===== config.mk =====
export PLATFORM = ihp-sg13g2
export DESIGN_NAME = if_id_stage_reg
export DESIGN_NICKNAME = d
export VERILOG_FILES = /design/src/rtl/if_id_stage_reg.sv
export SDC_FILE = /design/constraint.sdc
export NUM_CORES = 1
export LEC_CHECK = 0
export BUFFER_PORTS_ARGS = -buffer_cell sg13g2_buf_2
export CAP_MARGIN = 20
export CORE_UTILIZATION = 30
export DETAILED_ROUTE_END_ITERATION = 12
export GPL_TIMING_DRIVEN = 0
export PLACE_DENSITY = 0.6
export SYNTH_ARGS = -nofsm -noshare
export SYNTH_HDL_FRONTEND = slang
export SYNTH_SLANG_ARGS = --single-unit

===== constraint.sdc =====
create_clock -name clk -period 3.05 [get_ports clk]
set_clock_uncertainty 0.15 [all_clocks]
set_input_delay 0.915 -clock clk [delete_from_list [all_inputs] [get_ports clk]]
set_output_delay 0.915 -clock clk [all_outputs]
set_load 0.05 [all_outputs]

===== src/rtl/if_id_stage_reg.sv =====
// IF/ID pipeline register with valid/ready handshake, stall, flush and skid.
// Decodes the held instruction into R/I/J fields, immediates and jump target.
module if_id_stage_reg #(
  parameter int          PC_W      = 32,
  parameter logic [31:0] NOP_INSTR = 32'h0000_0000,
  parameter bit          SKID_EN   = 1'b1
) (
  input  logic            clk,
  input  logic            rst,
  input  logic            if_valid,
  output logic            if_ready,
  input  logic [PC_W-1:0] if_pc_4,
  input  logic [31:0]     if_instr,
  input  logic            stall,
  input  logic            flush,
  output logic            id_valid,
  output logic [PC_W-1:0] id_pc_4,
  output logic [31:0]     id_instr,
  output logic [5:0]      opcode,
  output logic [4:0]      rs,
  output logic [4:0]      rt,
  output logic [4:0]      rd,
  output logic [4:0]      shamt,
  output logic [5:0]      funct,
  output logic [15:0]     imm,
  output logic [31:0]     imm_sext,
  output logic [31:0]     imm_zext,
  output logic [PC_W-1:0] jmp_target
);

  typedef struct packed {
    logic [PC_W-1:0] pc_4;
    logic [31:0]     instr;
  } if_id_t;

  typedef enum logic [1:0] {
    EMPTY = 2'b00,
    FULL  = 2'b01,
    SKID  = 2'b11
  } state_t;

  if_id_t main_q;
  if_id_t main_d;
  if_id_t skid_q;
  if_id_t skid_d;
  if_id_t in_beat;
  if_id_t nop_beat;
  logic   main_v_q;
  logic   main_v_d;
  logic   skid_v_q;
  logic   skid_v_d;
  logic   acc;
  state_t state;

  assign in_beat  = '{pc_4: if_pc_4, instr: if_instr};
  assign nop_beat = '{pc_4: '0, instr: NOP_INSTR};

  // The skid bit is only ever set while main is valid.
  always_comb begin
    state = FULL;
    if (!main_v_q)
      state = EMPTY;
    else if (skid_v_q)
      state = SKID;
  end

  generate
    if (SKID_EN) begin : g_skid_ready
      assign if_ready = !rst && (state != SKID);
    end else begin : g_comb_ready
      assign if_ready = !rst && (!main_v_q || !stall);
    end
  endgenerate

  assign acc = if_valid && if_ready;

  always_comb begin
    main_d   = main_q;
    main_v_d = main_v_q;
    skid_d   = skid_q;
    skid_v_d = skid_v_q;
    if (flush) begin
      main_d   = nop_beat;
      main_v_d = 1'b0;
      skid_d   = nop_beat;
      skid_v_d = 1'b0;
    end else begin
      unique case (1'b1)
        state == EMPTY: begin
          if (acc) begin
            main_d   = in_beat;
            main_v_d = 1'b1;
          end
        end
        state == FULL && !stall: begin
          if (acc) begin
            main_d = in_beat;
          end else begin
            main_d   = nop_beat;
            main_v_d = 1'b0;
          end
        end
        state == FULL && stall: begin
          if (acc && SKID_EN) begin
            skid_d   = in_beat;
            skid_v_d = 1'b1;
          end
        end
        state == SKID && !stall: begin
          main_d   = skid_q;
          skid_d   = nop_beat;
          skid_v_d = 1'b0;
        end
        state == SKID && stall: begin
        end
      endcase
    end
  end

  always_ff @(posedge clk) begin
    if (rst) begin
      main_q   <= nop_beat;
      main_v_q <= 1'b0;
      skid_q   <= nop_beat;
      skid_v_q <= 1'b0;
    end else begin
      main_q   <= main_d;
      main_v_q <= main_v_d;
      skid_q   <= skid_d;
      skid_v_q <= skid_v_d;
    end
  end

  assign id_valid = main_v_q;
  assign id_pc_4  = main_q.pc_4;
  assign id_instr = main_q.instr;

  assign opcode   = id_instr[31:26];
  assign rs       = id_instr[25:21];
  assign rt       = id_instr[20:16];
  assign rd       = id_instr[15:11];
  assign shamt    = id_instr[10:6];
  assign funct    = id_instr[5:0];
  assign imm      = id_instr[15:0];
  assign imm_sext = {{16{imm[15]}}, imm};
  assign imm_zext = {16'b0, imm};

  // Narrow PC paths keep only the low bits of the 28-bit region offset.
  generate
    if (PC_W > 28) begin : g_jt_wide
      assign jmp_target = {id_pc_4[PC_W-1:28], id_instr[25:0], 2'b00};
    end else begin : g_jt_narrow
      logic [27:0] tgt28;
      assign tgt28      = {id_instr[25:0], 2'b00};
      assign jmp_target = tgt28[PC_W-1:0];
    end
  endgenerate

endmodule

Word-level counts from Yosys, hierarchy flattened
Index checks and enable logic that the tools add are counted.
{ "word_totals": {"reg_bits": 130, "in_bits": 69, "out_inout_bits": 210, "word_cells": 37} }
{ "classes": {"n_eq_ne": 6, "mux": 10, "reduce_logical": 15} }
{ "ops": {"columns": ["cell", "n"], "rows": [
  ["64-bit one-hot mux with 3 select lines", 1],
  ["64-bit two-way mux", 2],
  ["64-bit one-hot mux with 2 select lines", 1],
  ["2-bit != test, second input constant", 4],
  ["1-bit logical AND", 5],
  ["2-bit two-way mux", 2],
  ["1-bit one-hot mux with 2 select lines", 2],
  ["2-bit AND reduction", 2],
  ["2-bit nonzero test", 2],
  ["3-bit AND reduction", 1],
  ["3-bit nonzero test", 1],
  ["2-bit by 1-bit == test with 1-bit output, second input constant", 1],
  ["2-bit == test, second input constant", 1],
  ["1-bit logical NOT", 2],
  ["2-bit logical NOT", 1],
  ["1-bit two-way mux", 2],
  ["2-bit OR reduction", 1]
]} }

Longest topological paths before layout
Gate-level depths: netlist of run 1.
{ "depth": {"ltp_word": 7, "depth_mapped": 8, "depth_no_buf": 4} }

Least setup slack after synthesis of run 1
OpenSTA, ideal clock, no wires.
{ "synth_timing": {"kind": "input port to output port", "from": "in rst", "to": "out if_ready", "arrival_ps": 1239, "t_required_ps": 1985, "path_slack_ps": 746, "path_stages": 1, "path_buffers": 0, "cell_sequence": "a21oi_1"} }
{ "synth_between": {"elab_chain_cells": 2} }
{ "synth_rtl": {"columns": ["element", "line", "source"], "rows": [
  ["start: declaration", "9", "input logic rst,"],
  ["1-bit logical NOT", "69", "assign if_ready = !rst && (state != SKID);"],
  ["1-bit logical AND", "69", null],
  ["end: declaration", "11", "output logic if_ready,"]
]} }
No other way between the ends.

Worst setup path after layout of run 1
Ends and elaborated chain as after synthesis.

==> key figures, run 1 <==
Detailed routing
  • Per-cell routed wire length: 26.8 um
  • Detailed Route Iter0 Violations: 340
  • Total Routed Length: 34.0 mm
  • Via count: 6495
  • DR vias/cell: 5.12
  • # DRC: 0
  • TritonRoute pass-1 iters: 4
  • Number of nets with antenna violations after routing: 0

Final layout
  • Final core occ: 43.8%
  • Layout cell share with drive strength beyond 1: 29.9%
  • Synth-to-Final Area Change: 44.4%
  • Net count of the finished layout: 1338
  • Antenna Diode Count: 0

Pwr
  • Share of power burned in the clock network: 43.6%
  • Psw: 1.02 mW
  • Comb power frac: 9.7%
  • Register share of total power: 46.7%
  • Highest ir drop seen on vdd: 4.17 mV
  • Net Sw Frac: 20.0%
  • Total internal power: 4.06 mW
  • Power density cells: 288 mW/mm^2
  • Leakage: 1520 nW

GRT
  • Maximum number of pins on one net before global-route repair: 17
  • GR Overflow Total: 0
  • Global Route Usage Sum: 7.84%
  • Antenna violations before repair: 0
  • Number of global-route vias before repair: 6866
  • Wire length of the first global-routing pass: 50.2 mm

Floorplanning
  • IO Count: 279
  • Tap cell instance count: 0
  • Die span in y: 237 um
  • Core footprint: 0.0403 sq mm
  • Total Die Area: 0.0561 sq mm
  • Chip Width: 237 um
  • Rows: 53
  • Effective utilization at floorplan: 30.3%

Timing
  • Setup repair after global routing missed its margin: no
  • F_max: 430 MHz
  • Final number of setup-violating endpoints: 0
  • Max-fanout violation count: 1
  • Final min period: 2.32 ns
  • Number of pins exceeding their max-slew limit in the final report: 0
  • Slew of the pin with the lowest slew margin: 0.381 ns
  • Final period utilization: 76.2%
  • Setup Total Neg Slack: 0 ns
  • Worst max-slew margin expressed relative to the limit: 84.8%
  • Hold Vio Cnt, Final: 0

Yosys
  • Top area cells in the synthesized netlist: sg13g2_dfrbpq_1, sg13g2_buf_1, sg13g2_a221oi_1
  • Most common library cells after synthesis: sg13g2_buf_1, sg13g2_dfrbpq_1, sg13g2_a21oi_1, sg13g2_nand2_1
  • Leading register cell type out of synthesis: sg13g2_dfrbpq_1
  • Largest area contributor in the synthesized netlist: sg13g2_dfrbpq_1
  • Proportion of synthesized chip area in sequential cells: 52.2%
  • Total of warnings raised by yosys: 1
  • Unique masters post-synth: 23
  • Mapped Avg Cell Area: 16.4 sq um
  • Share of Yosys cell area claimed by the top area cell type: 52.2%
  • Synth Cell Area: 0.0122 sq mm
  • Most common cell in the netlist: sg13g2_buf_1
  • Post-synthesis cell count: 745
  • Post-synthesis sequential element count: 130

Worst setup path
  • CP max FO: 3
  • Kind of start point of the critical path: input port
  • Type of element capturing the critical path: primary output
  • Arrival time of the worst setup path: 1.26 ns
  • Required time at the endpoint of the critical path: 1.98 ns
  • Crit Path Class: input port to primary output

Run status
  • Violated checks: max-fanout violations
  • Result of the run: finished with violations

Flow run
  • Maximum Capacitance Violations: 0

Clocking
  • Clk Tree Root Cell: sg13g2_buf_8
  • Clock edge transition at the registers on the reported setup and hold paths: 0.02 ns
  • Buffers from clock root to sink, at most: 3
  • CTS buffer count: 49
  • Maximum level of the CTS H-tree: 5
  • Count of hold-fix buffers inserted at cts: 0
  • Gates resized, CTS repair: 0
  • Number of clock sinks seen by CTS: 130
  • Insertion delay to the later sink of the worst-skew pair: 0.37 ns
  • TritonCTS clock tree: done
  • Post-CTS Setup Repair Bufs: 0

Placement
  • Detail Placement HPWL: 27.2 mm
  • Number of port buffers: 260
  • Final Wtd Congestion: 0.507

Min path
  • Type of the worst min-delay path: flop to flop
## per-layer routing
layer	wire (um)	vias to the layer above	part of all wire [%]	global-route usage [%]
Metal1	-	3494	-	-
Metal2	18100	2922	53	18.9
Metal3	15500	77	45	12.9
Metal4	407	2	1.2	0.0542
Metal5	3	-	0.0088	0
## worst max-delay path, cell delays in order
cell and delay [ns]:
sg13g2_buf_2 0.09, sg13g2_a21oi_1 0.07, sg13g2_buf_2 0.18
## power by group through the flow
stage | Clock [mW] | Sequential (mW) | Combinational, mW
floorplan | 0 | 2.44 | 0.270
global placement | 0 | 2.39 | 0.475
detailed placement | 0 | 2.39 | 0.492
CTS | 2.24 | 2.37 | 0.494
global route | 2.33 | 2.38 | 0.531
finish | 2.21 | 2.37 | 0.492
## path summary, 6_finish.rpt
path	startpoint	end	slack [ns]	cells past startpoint
setup / recovery	rst	if_ready	0.73	3
hold / removal	skid_q[21]$_SDFFE_PP0P_	skid_q[21]$_SDFFE_PP0P_	0.15	2
setup reg to reg	id_valid$_SDFFE_PP0P_	id_pc_4[9]$_SDFFE_PP0P_	1.27	9
hold reg to reg	skid_q[21]$_SDFFE_PP0P_	skid_q[21]$_SDFFE_PP0P_	0.15	2
## layout by cell type, fill, tap and decap left out, types with 16 or more instances in the layout
cell type	netlist	routed
sg13g2_tielo	1	18
sg13g2_nand2_1	67	67
sg13g2_buf_16	0	16
sg13g2_a21oi_1	67	67
sg13g2_buf_8	21	54
sg13g2_buf_2	27	287
sg13g2_nand3_1	64	64
sg13g2_a221oi_1	64	64
sg13g2_tiehi	1	130
sg13g2_nor3_1	53	53
sg13g2_nor2_1	64	64
sg13g2_dfrbpq_1	130	130
sg13g2_buf_1	158	225
## area by class of cell
cell class                 instances  area [sq um]
fill                            2504         22700
tie                              148          1070
multi-input combinational        401          3860
clock inverter                     2          10.9
timing repair buffer             327          2840
inverter                           1          5.44
buffer                           211          1960
clock buffer                      49          1500
sequential                       130          6370
## flip-flops by register name, indices dropped and copies added (netlist names)
name,count
skid_q,64
id_instr,32
id_pc_4,32
id_valid,1
skid_v_q,1
## metrics by stage
step / worst slack [ns] / power (mW) / std cells / hold slack (ns) / instance area (sq um)
finish: 0.727 / 5.08 / 1269 / 0.149 / 17600
detailed placement: 0.442 / 2.88 / 1218 / 0.144 / 16100
global route: 0.706 / 5.23 / 1269 / 0.165 / 17600
global placement: 0.725 / 2.87 / 1151 / 0.141 / 15600
CTS: 0.719 / 5.11 / 1269 / 0.150 / 17600
floorplan: 0.746 / 2.71 / 891 / 0.132 / 13300
## cells by family after synthesis
kind of cell	share of synthesized area [%]
AOI/OAI and AO/OA	12.8
buffers and inverters	16.1
DFF	52.2
muxes	0.163
other	0.119
and+or+nand+nor	18.7
(Power assumes the default switching activity.)
==> run 2, diff against run 1 <==
--- a/config.mk
+++ b/config.mk
@@ -10,7 +10,7 @@
 export CORE_UTILIZATION = 30
 export DETAILED_ROUTE_END_ITERATION = 12
 export GPL_TIMING_DRIVEN = 0
-export PLACE_DENSITY = 0.6
+export PLACE_DENSITY = 0.62
 export SYNTH_ARGS = -nofsm -noshare
 export SYNTH_HDL_FRONTEND = slang
 export SYNTH_SLANG_ARGS = --single-unit
==> constraint.sdc (replaced) <==
create_clock -name clk -period 2.1 [get_ports clk]
set_clock_uncertainty 0.15 [all_clocks]
set_input_delay 0.63 -clock clk [delete_from_list [all_inputs] [get_ports clk]]
set_output_delay 0.63 -clock clk [all_outputs]
set_load 0.05 [all_outputs]
==> key figures, run 2 (synthesis results as in run 1) <==
Floorplanning
  • Core footprint: 0.0403 sq mm (unchanged)
  • Tap cell instance count: 0 (unchanged)
  • Die span in y: 237 um (unchanged)
  • Rows: 53 (unchanged)
  • Total Die Area: 0.0561 sq mm (unchanged)
  • Chip Width: 237 um (unchanged)
  • IO Count: 279 (unchanged)
  • Effective utilization at floorplan: 30.3% (unchanged)

Timing
  • Setup repair after global routing missed its margin: no
  • Final min period: 1.91 ns
  • Slew of the pin with the lowest slew margin: 0.415 ns (+0.0343 ns)
  • Final number of setup-violating endpoints: 0 (unchanged)
  • Number of pins exceeding their max-slew limit in the final report: 0 (unchanged)
  • Final period utilization: 91.0%
  • Worst max-slew margin expressed relative to the limit: 83.4% (-1.4 points)
  • Max-fanout violation count: 1 (unchanged)
  • Post-layout worst setup margin: 0.188 ns (-0.538 ns)
  • F_max: 523 MHz
  • Hold Vio Cnt, Final: 0 (unchanged)

Placement
  • Final Wtd Congestion: 0.505 (-0.45%)
  • Detail Placement HPWL: 27.5 mm (+1.3%)
  • Number of port buffers: 260 (unchanged)
  • Placed cell area: 0.0161 sq mm (about the same)
  • Setup slack after placement: -0.301 ns (-0.743 ns)

Final layout
  • Synth-to-Final Area Change: 44.3% (about the same)
  • Number of fill cells in the layout: 2517 (+0.52%)
  • Flip-flop count of the largest register, all copies and words added: 64 (unchanged)
  • Layout cell share with drive strength beyond 1: 30.0% (+0.10 points)
  • Finished Cell Area: 0.0176 sq mm (about the same)
  • Register name with the most flops: skid_q
  • Commonest cells after routing, fill and taps aside: sg13g2_buf_2, sg13g2_buf_1, sg13g2_dfrbpq_1, sg13g2_tiehi
  • Most common library cell in the layout ignoring fill and taps: sg13g2_buf_2
  • Antenna Diode Count: 0 (unchanged)
  • Net count of the finished layout: 1337 (-0.075%)

Detailed routing
  • Total Routed Length: 34.1 mm (+0.30%)
  • Number of nets with antenna violations after routing: 0 (unchanged)
  • Detailed Route Iter0 Violations: 228 (-33%)
  • TritonRoute pass-1 iters: 4 (unchanged)
  • DR vias/cell: 5.06 (-1.1%)
  • Per-cell routed wire length: 26.9 um (+0.38%)
  • Via count: 6416 (-1.2%)
  • # DRC: 0 (unchanged)

Clocking
  • Buffers from clock root to sink, at most: 3 (unchanged)
  • Clock edge transition at the registers on the reported setup and hold paths: 0.02 ns (about the same)
  • Number of clock sinks seen by CTS: 130 (unchanged)
  • Insertion delay to the later sink of the worst-skew pair: 0.37 ns (about the same)
  • TritonCTS clock tree: done
  • CTS buffer count: 49 (unchanged)
  • Clk Tree Root Cell: sg13g2_buf_8
  • Maximum level of the CTS H-tree: 5 (unchanged)
  • Count of hold-fix buffers inserted at cts: 0 (unchanged)

Flow run
  • Maximum Capacitance Violations: 0 (unchanged)

Pwr
  • Total internal power: 5.89 mW (+45%)
  • Highest ir drop seen on vdd: 6.11 mV (+46%)
  • Power density cells: 417 mW/mm^2 (+45%)
  • Comb power frac: 9.7% (about the same)
  • Net Sw Frac: 19.7% (-0.30 points)
  • Register share of total power: 46.9% (+0.2 points)
  • Leakage: 1520 nW (-0.21%)
  • Total power consumption of the routed design: 7.34 mW (+45%)
  • Share of power burned in the clock network: 43.3% (-0.3 points)
  • Psw: 1.45 mW (+42%)

Worst setup path
  • CP max FO: 8 (+5)
  • Arrival time of the worst setup path: 2.00 ns (+0.74 ns)
  • Register-to-Register Path Depth: 9 (unchanged)
  • Type of element capturing the critical path: flop
  • Reg2Reg Setup Slack: 0.30 ns (-0.97 ns)
  • Kind of start point of the critical path: input port
  • Required time at the endpoint of the critical path: 2.19 ns (+0.21 ns)
  • Crit Path Class: input port to flop

GRT
  • Global Route Usage Sum: 7.90% (+0.062 points)
  • Number of global-route vias before repair: 6799 (-0.98%)
  • Antenna violations before repair: 0 (unchanged)
  • Wire length of the first global-routing pass: 50.4 mm (+0.39%)
  • Maximum number of pins on one net before global-route repair: 17 (unchanged)
  • GR Overflow Total: 0 (unchanged)

Min path
  • Hold Crit Depth: 2 (unchanged)
  • Type of the worst min-delay path: flop to flop

Run status
  • Violated checks: max-fanout violations
  • Result of the run: finished with violations
-- run 2: cell types whose count changed in the layout (fill, tap and decap cells not counted), sizes merged --
cell | before | now
buf | 587 | 586
-- run 2: area by class of cell --
type / instances / area (sq um) / share of cell area [%]
sequential: 130 / 6370 / 36.1
multi-input combinational: 401 / 3860 / 21.9
timing repair buffer: 326 / 2840 / 16.1
buffer: 211 / 1960 / 11.1
clock buffer: 49 / 1500 / 8.53
tie: 148 / 1070 / 6.09
clock inverter: 2 / 10.9 / 0.0618
inverter: 1 / 5.44 / 0.0309
-- run 2: per-layer routing --
metal / global-route usage [%] / vias up / routed length [um] / share of wire, %
Metal3: 13.0 / 93 / 15600 / 46
Metal1: - / 3474 / - / -
Metal2: 19.0 / 2849 / 17800 / 52
Metal4: 0.186 / 0 / 693 / 2.0
Metal5: 0 / - / 0 / 0
-- run 2: path summary, 6_finish.rpt --
check	from	to
hold / removal	skid_q[35]$_SDFFE_PP0P_	skid_q[35]$_SDFFE_PP0P_
setup reg to reg	id_valid$_SDFFE_PP0P_	id_pc_4[13]$_SDFFE_PP0P_
setup / recovery	rst	skid_q[33]$_SDFFE_PP0P_
hold reg to reg	skid_q[35]$_SDFFE_PP0P_	skid_q[35]$_SDFFE_PP0P_
-- run 2: worst max-delay path, cell delays in order --
cell and delay, ns:
sg13g2_buf_2 0.08, sg13g2_nand2b_2 0.12, sg13g2_or3_2 0.10, sg13g2_buf_2 0.08
sg13g2_buf_8 0.07, sg13g2_buf_1 0.33, sg13g2_buf_8 0.18, sg13g2_buf_1 0.19
sg13g2_nand3_1 0.13, sg13g2_a21oi_1 0.09
-- run 2: per-stage QoR --
step                      utilization, %  instances  hold slack, ns  setup TNS [ns]
final                               43.7       1268           0.151               0
after floorplan                        -        891           0.132               0
after CTS                           43.7       1268           0.151               0
after global placement              38.8       1151           0.141               0
after global routing                43.7       1268           0.162               0
after detailed placement            40.0       1217           0.145          -17.05
-- run 2: power groups by stage --
stage                     combinational, mW  sequential, mW  clock [mW]
after floorplan                       0.392            3.55           0
after global placement                0.687            3.47           0
after detailed placement              0.715            3.47           0
after CTS                             0.717            3.45        3.23
after global routing                  0.770            3.45        3.36
final                                 0.714            3.45        3.18
-- run 2: timing repair --
item                       CTS  global route
setup endpoints to repair    0             1
gates resized for setup      0             1
setup buffers                0             0
==> run 3, diff against run 2 <==
--- a/config.mk
+++ b/config.mk
@@ -10,6 +10,7 @@
 export CORE_UTILIZATION = 30
 export DETAILED_ROUTE_END_ITERATION = 12
 export GPL_TIMING_DRIVEN = 0
+export MAX_ROUTING_LAYER = Metal4
 export PLACE_DENSITY = 0.62
 export SYNTH_ARGS = -nofsm -noshare
 export SYNTH_HDL_FRONTEND = slang
==> key figures, run 3 (synthesis results as in run 1) <==
Clocking
  • Gates resized, CTS repair: 0 (unchanged)
  • Insertion delay to the later sink of the worst-skew pair: 0.37 ns (about the same)
  • Maximum level of the CTS H-tree: 5 (unchanged)
  • Count of hold-fix buffers inserted at cts: 0 (unchanged)
  • TritonCTS clock tree: done
  • Number of clock sinks seen by CTS: 130 (unchanged)
  • Clock edge transition at the registers on the reported setup and hold paths: 0.03 ns (about the same)
  • Buffers from clock root to sink, at most: 3 (unchanged)
  • CTS buffer count: 49 (unchanged)
  • Post-CTS Setup Repair Bufs: 0 (unchanged)
  • Clk Tree Root Cell: sg13g2_buf_8

Run status
  • Result of the run: finished with violations
  • Violated checks: max-fanout violations

Min path
  • Type of the worst min-delay path: flop to flop

Pwr
  • Total internal power: 5.89 mW (about the same)
  • Power density cells: 417 mW/mm^2 (about the same)
  • Comb power frac: 9.7% (about the same)
  • Leakage: 1520 nW (unchanged)
  • Psw: 1.45 mW (about the same)
  • Net Sw Frac: 19.7% (about the same)
  • Highest ir drop seen on vdd: 6.09 mV (-0.25%)
  • Share of power burned in the clock network: 43.3% (about the same)
  • Register share of total power: 46.9% (about the same)

Timing
  • Number of pins exceeding their max-slew limit in the final report: 0 (unchanged)
  • Setup repair after global routing missed its margin: no
  • Post-layout worst setup margin: 0.193 ns (+0.00489 ns)
  • Final period utilization: 90.8% (-0.23 points)
  • Worst max-slew margin expressed relative to the limit: 83.9% (+0.48 points)
  • F_max: 524 MHz (+0.26%)
  • Final min period: 1.91 ns (-0.00489 ns)
  • Max-fanout violation count: 1 (unchanged)
  • Final number of setup-violating endpoints: 0 (unchanged)
  • Slew of the pin with the lowest slew margin: 0.403 ns (-0.0121 ns)
  • Setup Total Neg Slack: 0 ns (unchanged)
  • Hold Vio Cnt, Final: 0 (unchanged)

Floorplanning
  • IO Count: 279 (unchanged)
  • Effective utilization at floorplan: 30.3% (unchanged)
  • Die span in y: 237 um (unchanged)
  • Core footprint: 0.0403 sq mm (unchanged)
  • Tap cell instance count: 0 (unchanged)
  • Total Die Area: 0.0561 sq mm (unchanged)
  • Rows: 53 (unchanged)
  • Chip Width: 237 um (unchanged)

Final layout
  • Commonest cells after routing, fill and taps aside: sg13g2_buf_2, sg13g2_buf_1, sg13g2_dfrbpq_1, sg13g2_tiehi
  • Layout cell share with drive strength beyond 1: 30.0% (unchanged)
  • Net count of the finished layout: 1337 (unchanged)
  • Synth-to-Final Area Change: 44.3% (unchanged)
  • Antenna Diode Count: 0 (unchanged)
  • Flip-flop count of the largest register, all copies and words added: 64 (unchanged)
  • Number of fill cells in the layout: 2517 (unchanged)
  • Most common library cell in the layout ignoring fill and taps: sg13g2_buf_2
  • Register name with the most flops: skid_q

GRT
  • GR Util Metal4: 0.186% (unchanged)
  • Global Route Usage Sum: 10.9% (+3.0 points)
  • Fraction of Metal3 tracks used by global routing: 13.0% (-0.025 points)
  • Antenna violations before repair: 0 (unchanged)
  • Wire length of the first global-routing pass: 50.5 mm (about the same)
  • Maximum number of pins on one net before global-route repair: 17 (unchanged)
  • Number of global-route vias before repair: 6840 (+0.60%)
  • Global-route layer with the greatest usage: Metal2
  • GR Overflow Total: 0 (unchanged)
  • Metal2 global-route usage: 19.0% (+0.046 points)

Worst setup path
  • Type of element capturing the critical path: flop
  • Arrival time of the worst setup path: 1.99 ns (about the same)
  • Crit Path Class: input port to flop
  • Required time at the endpoint of the critical path: 2.19 ns (about the same)
  • CP max FO: 8 (unchanged)
  • Kind of start point of the critical path: input port

Detailed routing
  • Total Routed Length: 34.1 mm (about the same)
  • Number of nets with antenna violations after routing: 0 (unchanged)
  • # DRC: 0 (unchanged)
  • Via count: 6415 (-0.016%)
  • Detailed Route Iter0 Violations: 265 (+16%)
  • Per-cell routed wire length: 26.9 um (about the same)
  • Detailed-routed wire length on Metal3: 15.5 mm (-0.28%)
  • Metal4 wire length: 557 um (-20%)
  • DR vias/cell: 5.06 (about the same)
  • Total routed wire length on the Metal2 layer: 18.0 mm (+1.2%)
  • TritonRoute pass-1 iters: 4 (unchanged)

Placement
  • Detail Placement HPWL: 27.5 mm (unchanged)
  • Setup slack after placement: -0.301 ns (unchanged)
  • Number of port buffers: 260 (unchanged)
  • Final Wtd Congestion: 0.627 (+24%)

Flow run
  • Maximum Capacitance Violations: 0 (unchanged)
## run 3: cell counts in the layout (fill, tap and decap cells not counted)
Identical to the previous run, type by type.
## run 3: final cells by class
| type | instances | area [sq um] | share of cell area, % |
|---|---|---|---|
| tie cells | 148 | 1070 | 6.09 |
| flip-flops and latches | 130 | 6370 | 36.1 |
| multi-input cells | 401 | 3860 | 21.9 |
| clock inverters | 2 | 10.9 | 0.0618 |
| clock buffers | 49 | 1500 | 8.53 |
| repair buffers | 326 | 2840 | 16.1 |
| inverters | 1 | 5.44 | 0.0309 |
| plain buffers | 211 | 1960 | 11.1 |
## run 3: per-stage QoR
stage | utilization [%] | std cells | hold WS [ns] | total power, mW | cell area, sq um
after floorplan | - | 891 | 0.132 | 3.94 | 13300
after global placement | 38.8 | 1151 | 0.141 | 4.16 | 15600
after detailed placement | 40.0 | 1217 | 0.145 | 4.19 | 16100
after CTS | 43.7 | 1268 | 0.151 | 7.39 | 17600
after global routing | 43.7 | 1268 | 0.162 | 7.58 | 17600
final | 43.7 | 1268 | 0.150 | 7.34 | 17600
## run 3: critical path: stages
cell,delay [ns]
sg13g2_buf_2,0.08
sg13g2_nand2b_2,0.12
sg13g2_or3_2,0.10
sg13g2_buf_2,0.08
sg13g2_buf_8,0.07
sg13g2_buf_1,0.32
sg13g2_buf_8,0.17
sg13g2_buf_1,0.19
sg13g2_nand3_1,0.13
sg13g2_a21oi_1,0.10
## run 3: power by group through the flow
| stage | clock (mW) | sequential, mW | combinational [mW] |
|---|---|---|---|
| 2_1_floorplan | 0 | 3.55 | 0.392 |
| 3_3_place_gp | 0 | 3.47 | 0.687 |
| 3_5_place_dp | 0 | 3.47 | 0.715 |
| 4_1_cts | 3.23 | 3.45 | 0.717 |
| 5_1_grt | 3.36 | 3.45 | 0.770 |
| 6_report | 3.18 | 3.45 | 0.715 |
## run 3: routing by layer
| layer | up-vias | share of wire (%) |
|---|---|---|
| Metal5 | - | 0 |
| Metal4 | 0 | 1.6 |
| Metal2 | 2865 | 53 |
| Metal3 | 78 | 46 |
| Metal1 | 3472 | - |
## run 3: final timing paths
kind	start	slack (ns)	to	cells after the start
worst max-delay path	rst	0.19	skid_q[48]$_SDFFE_PP0P_	10
worst min-delay path	skid_q[35]$_SDFFE_PP0P_	0.15	skid_q[35]$_SDFFE_PP0P_	2
worst max register to register	id_valid$_SDFFE_PP0P_	0.29	id_pc_4[13]$_SDFFE_PP0P_	9
worst min register to register	skid_q[35]$_SDFFE_PP0P_	0.15	skid_q[35]$_SDFFE_PP0P_	2
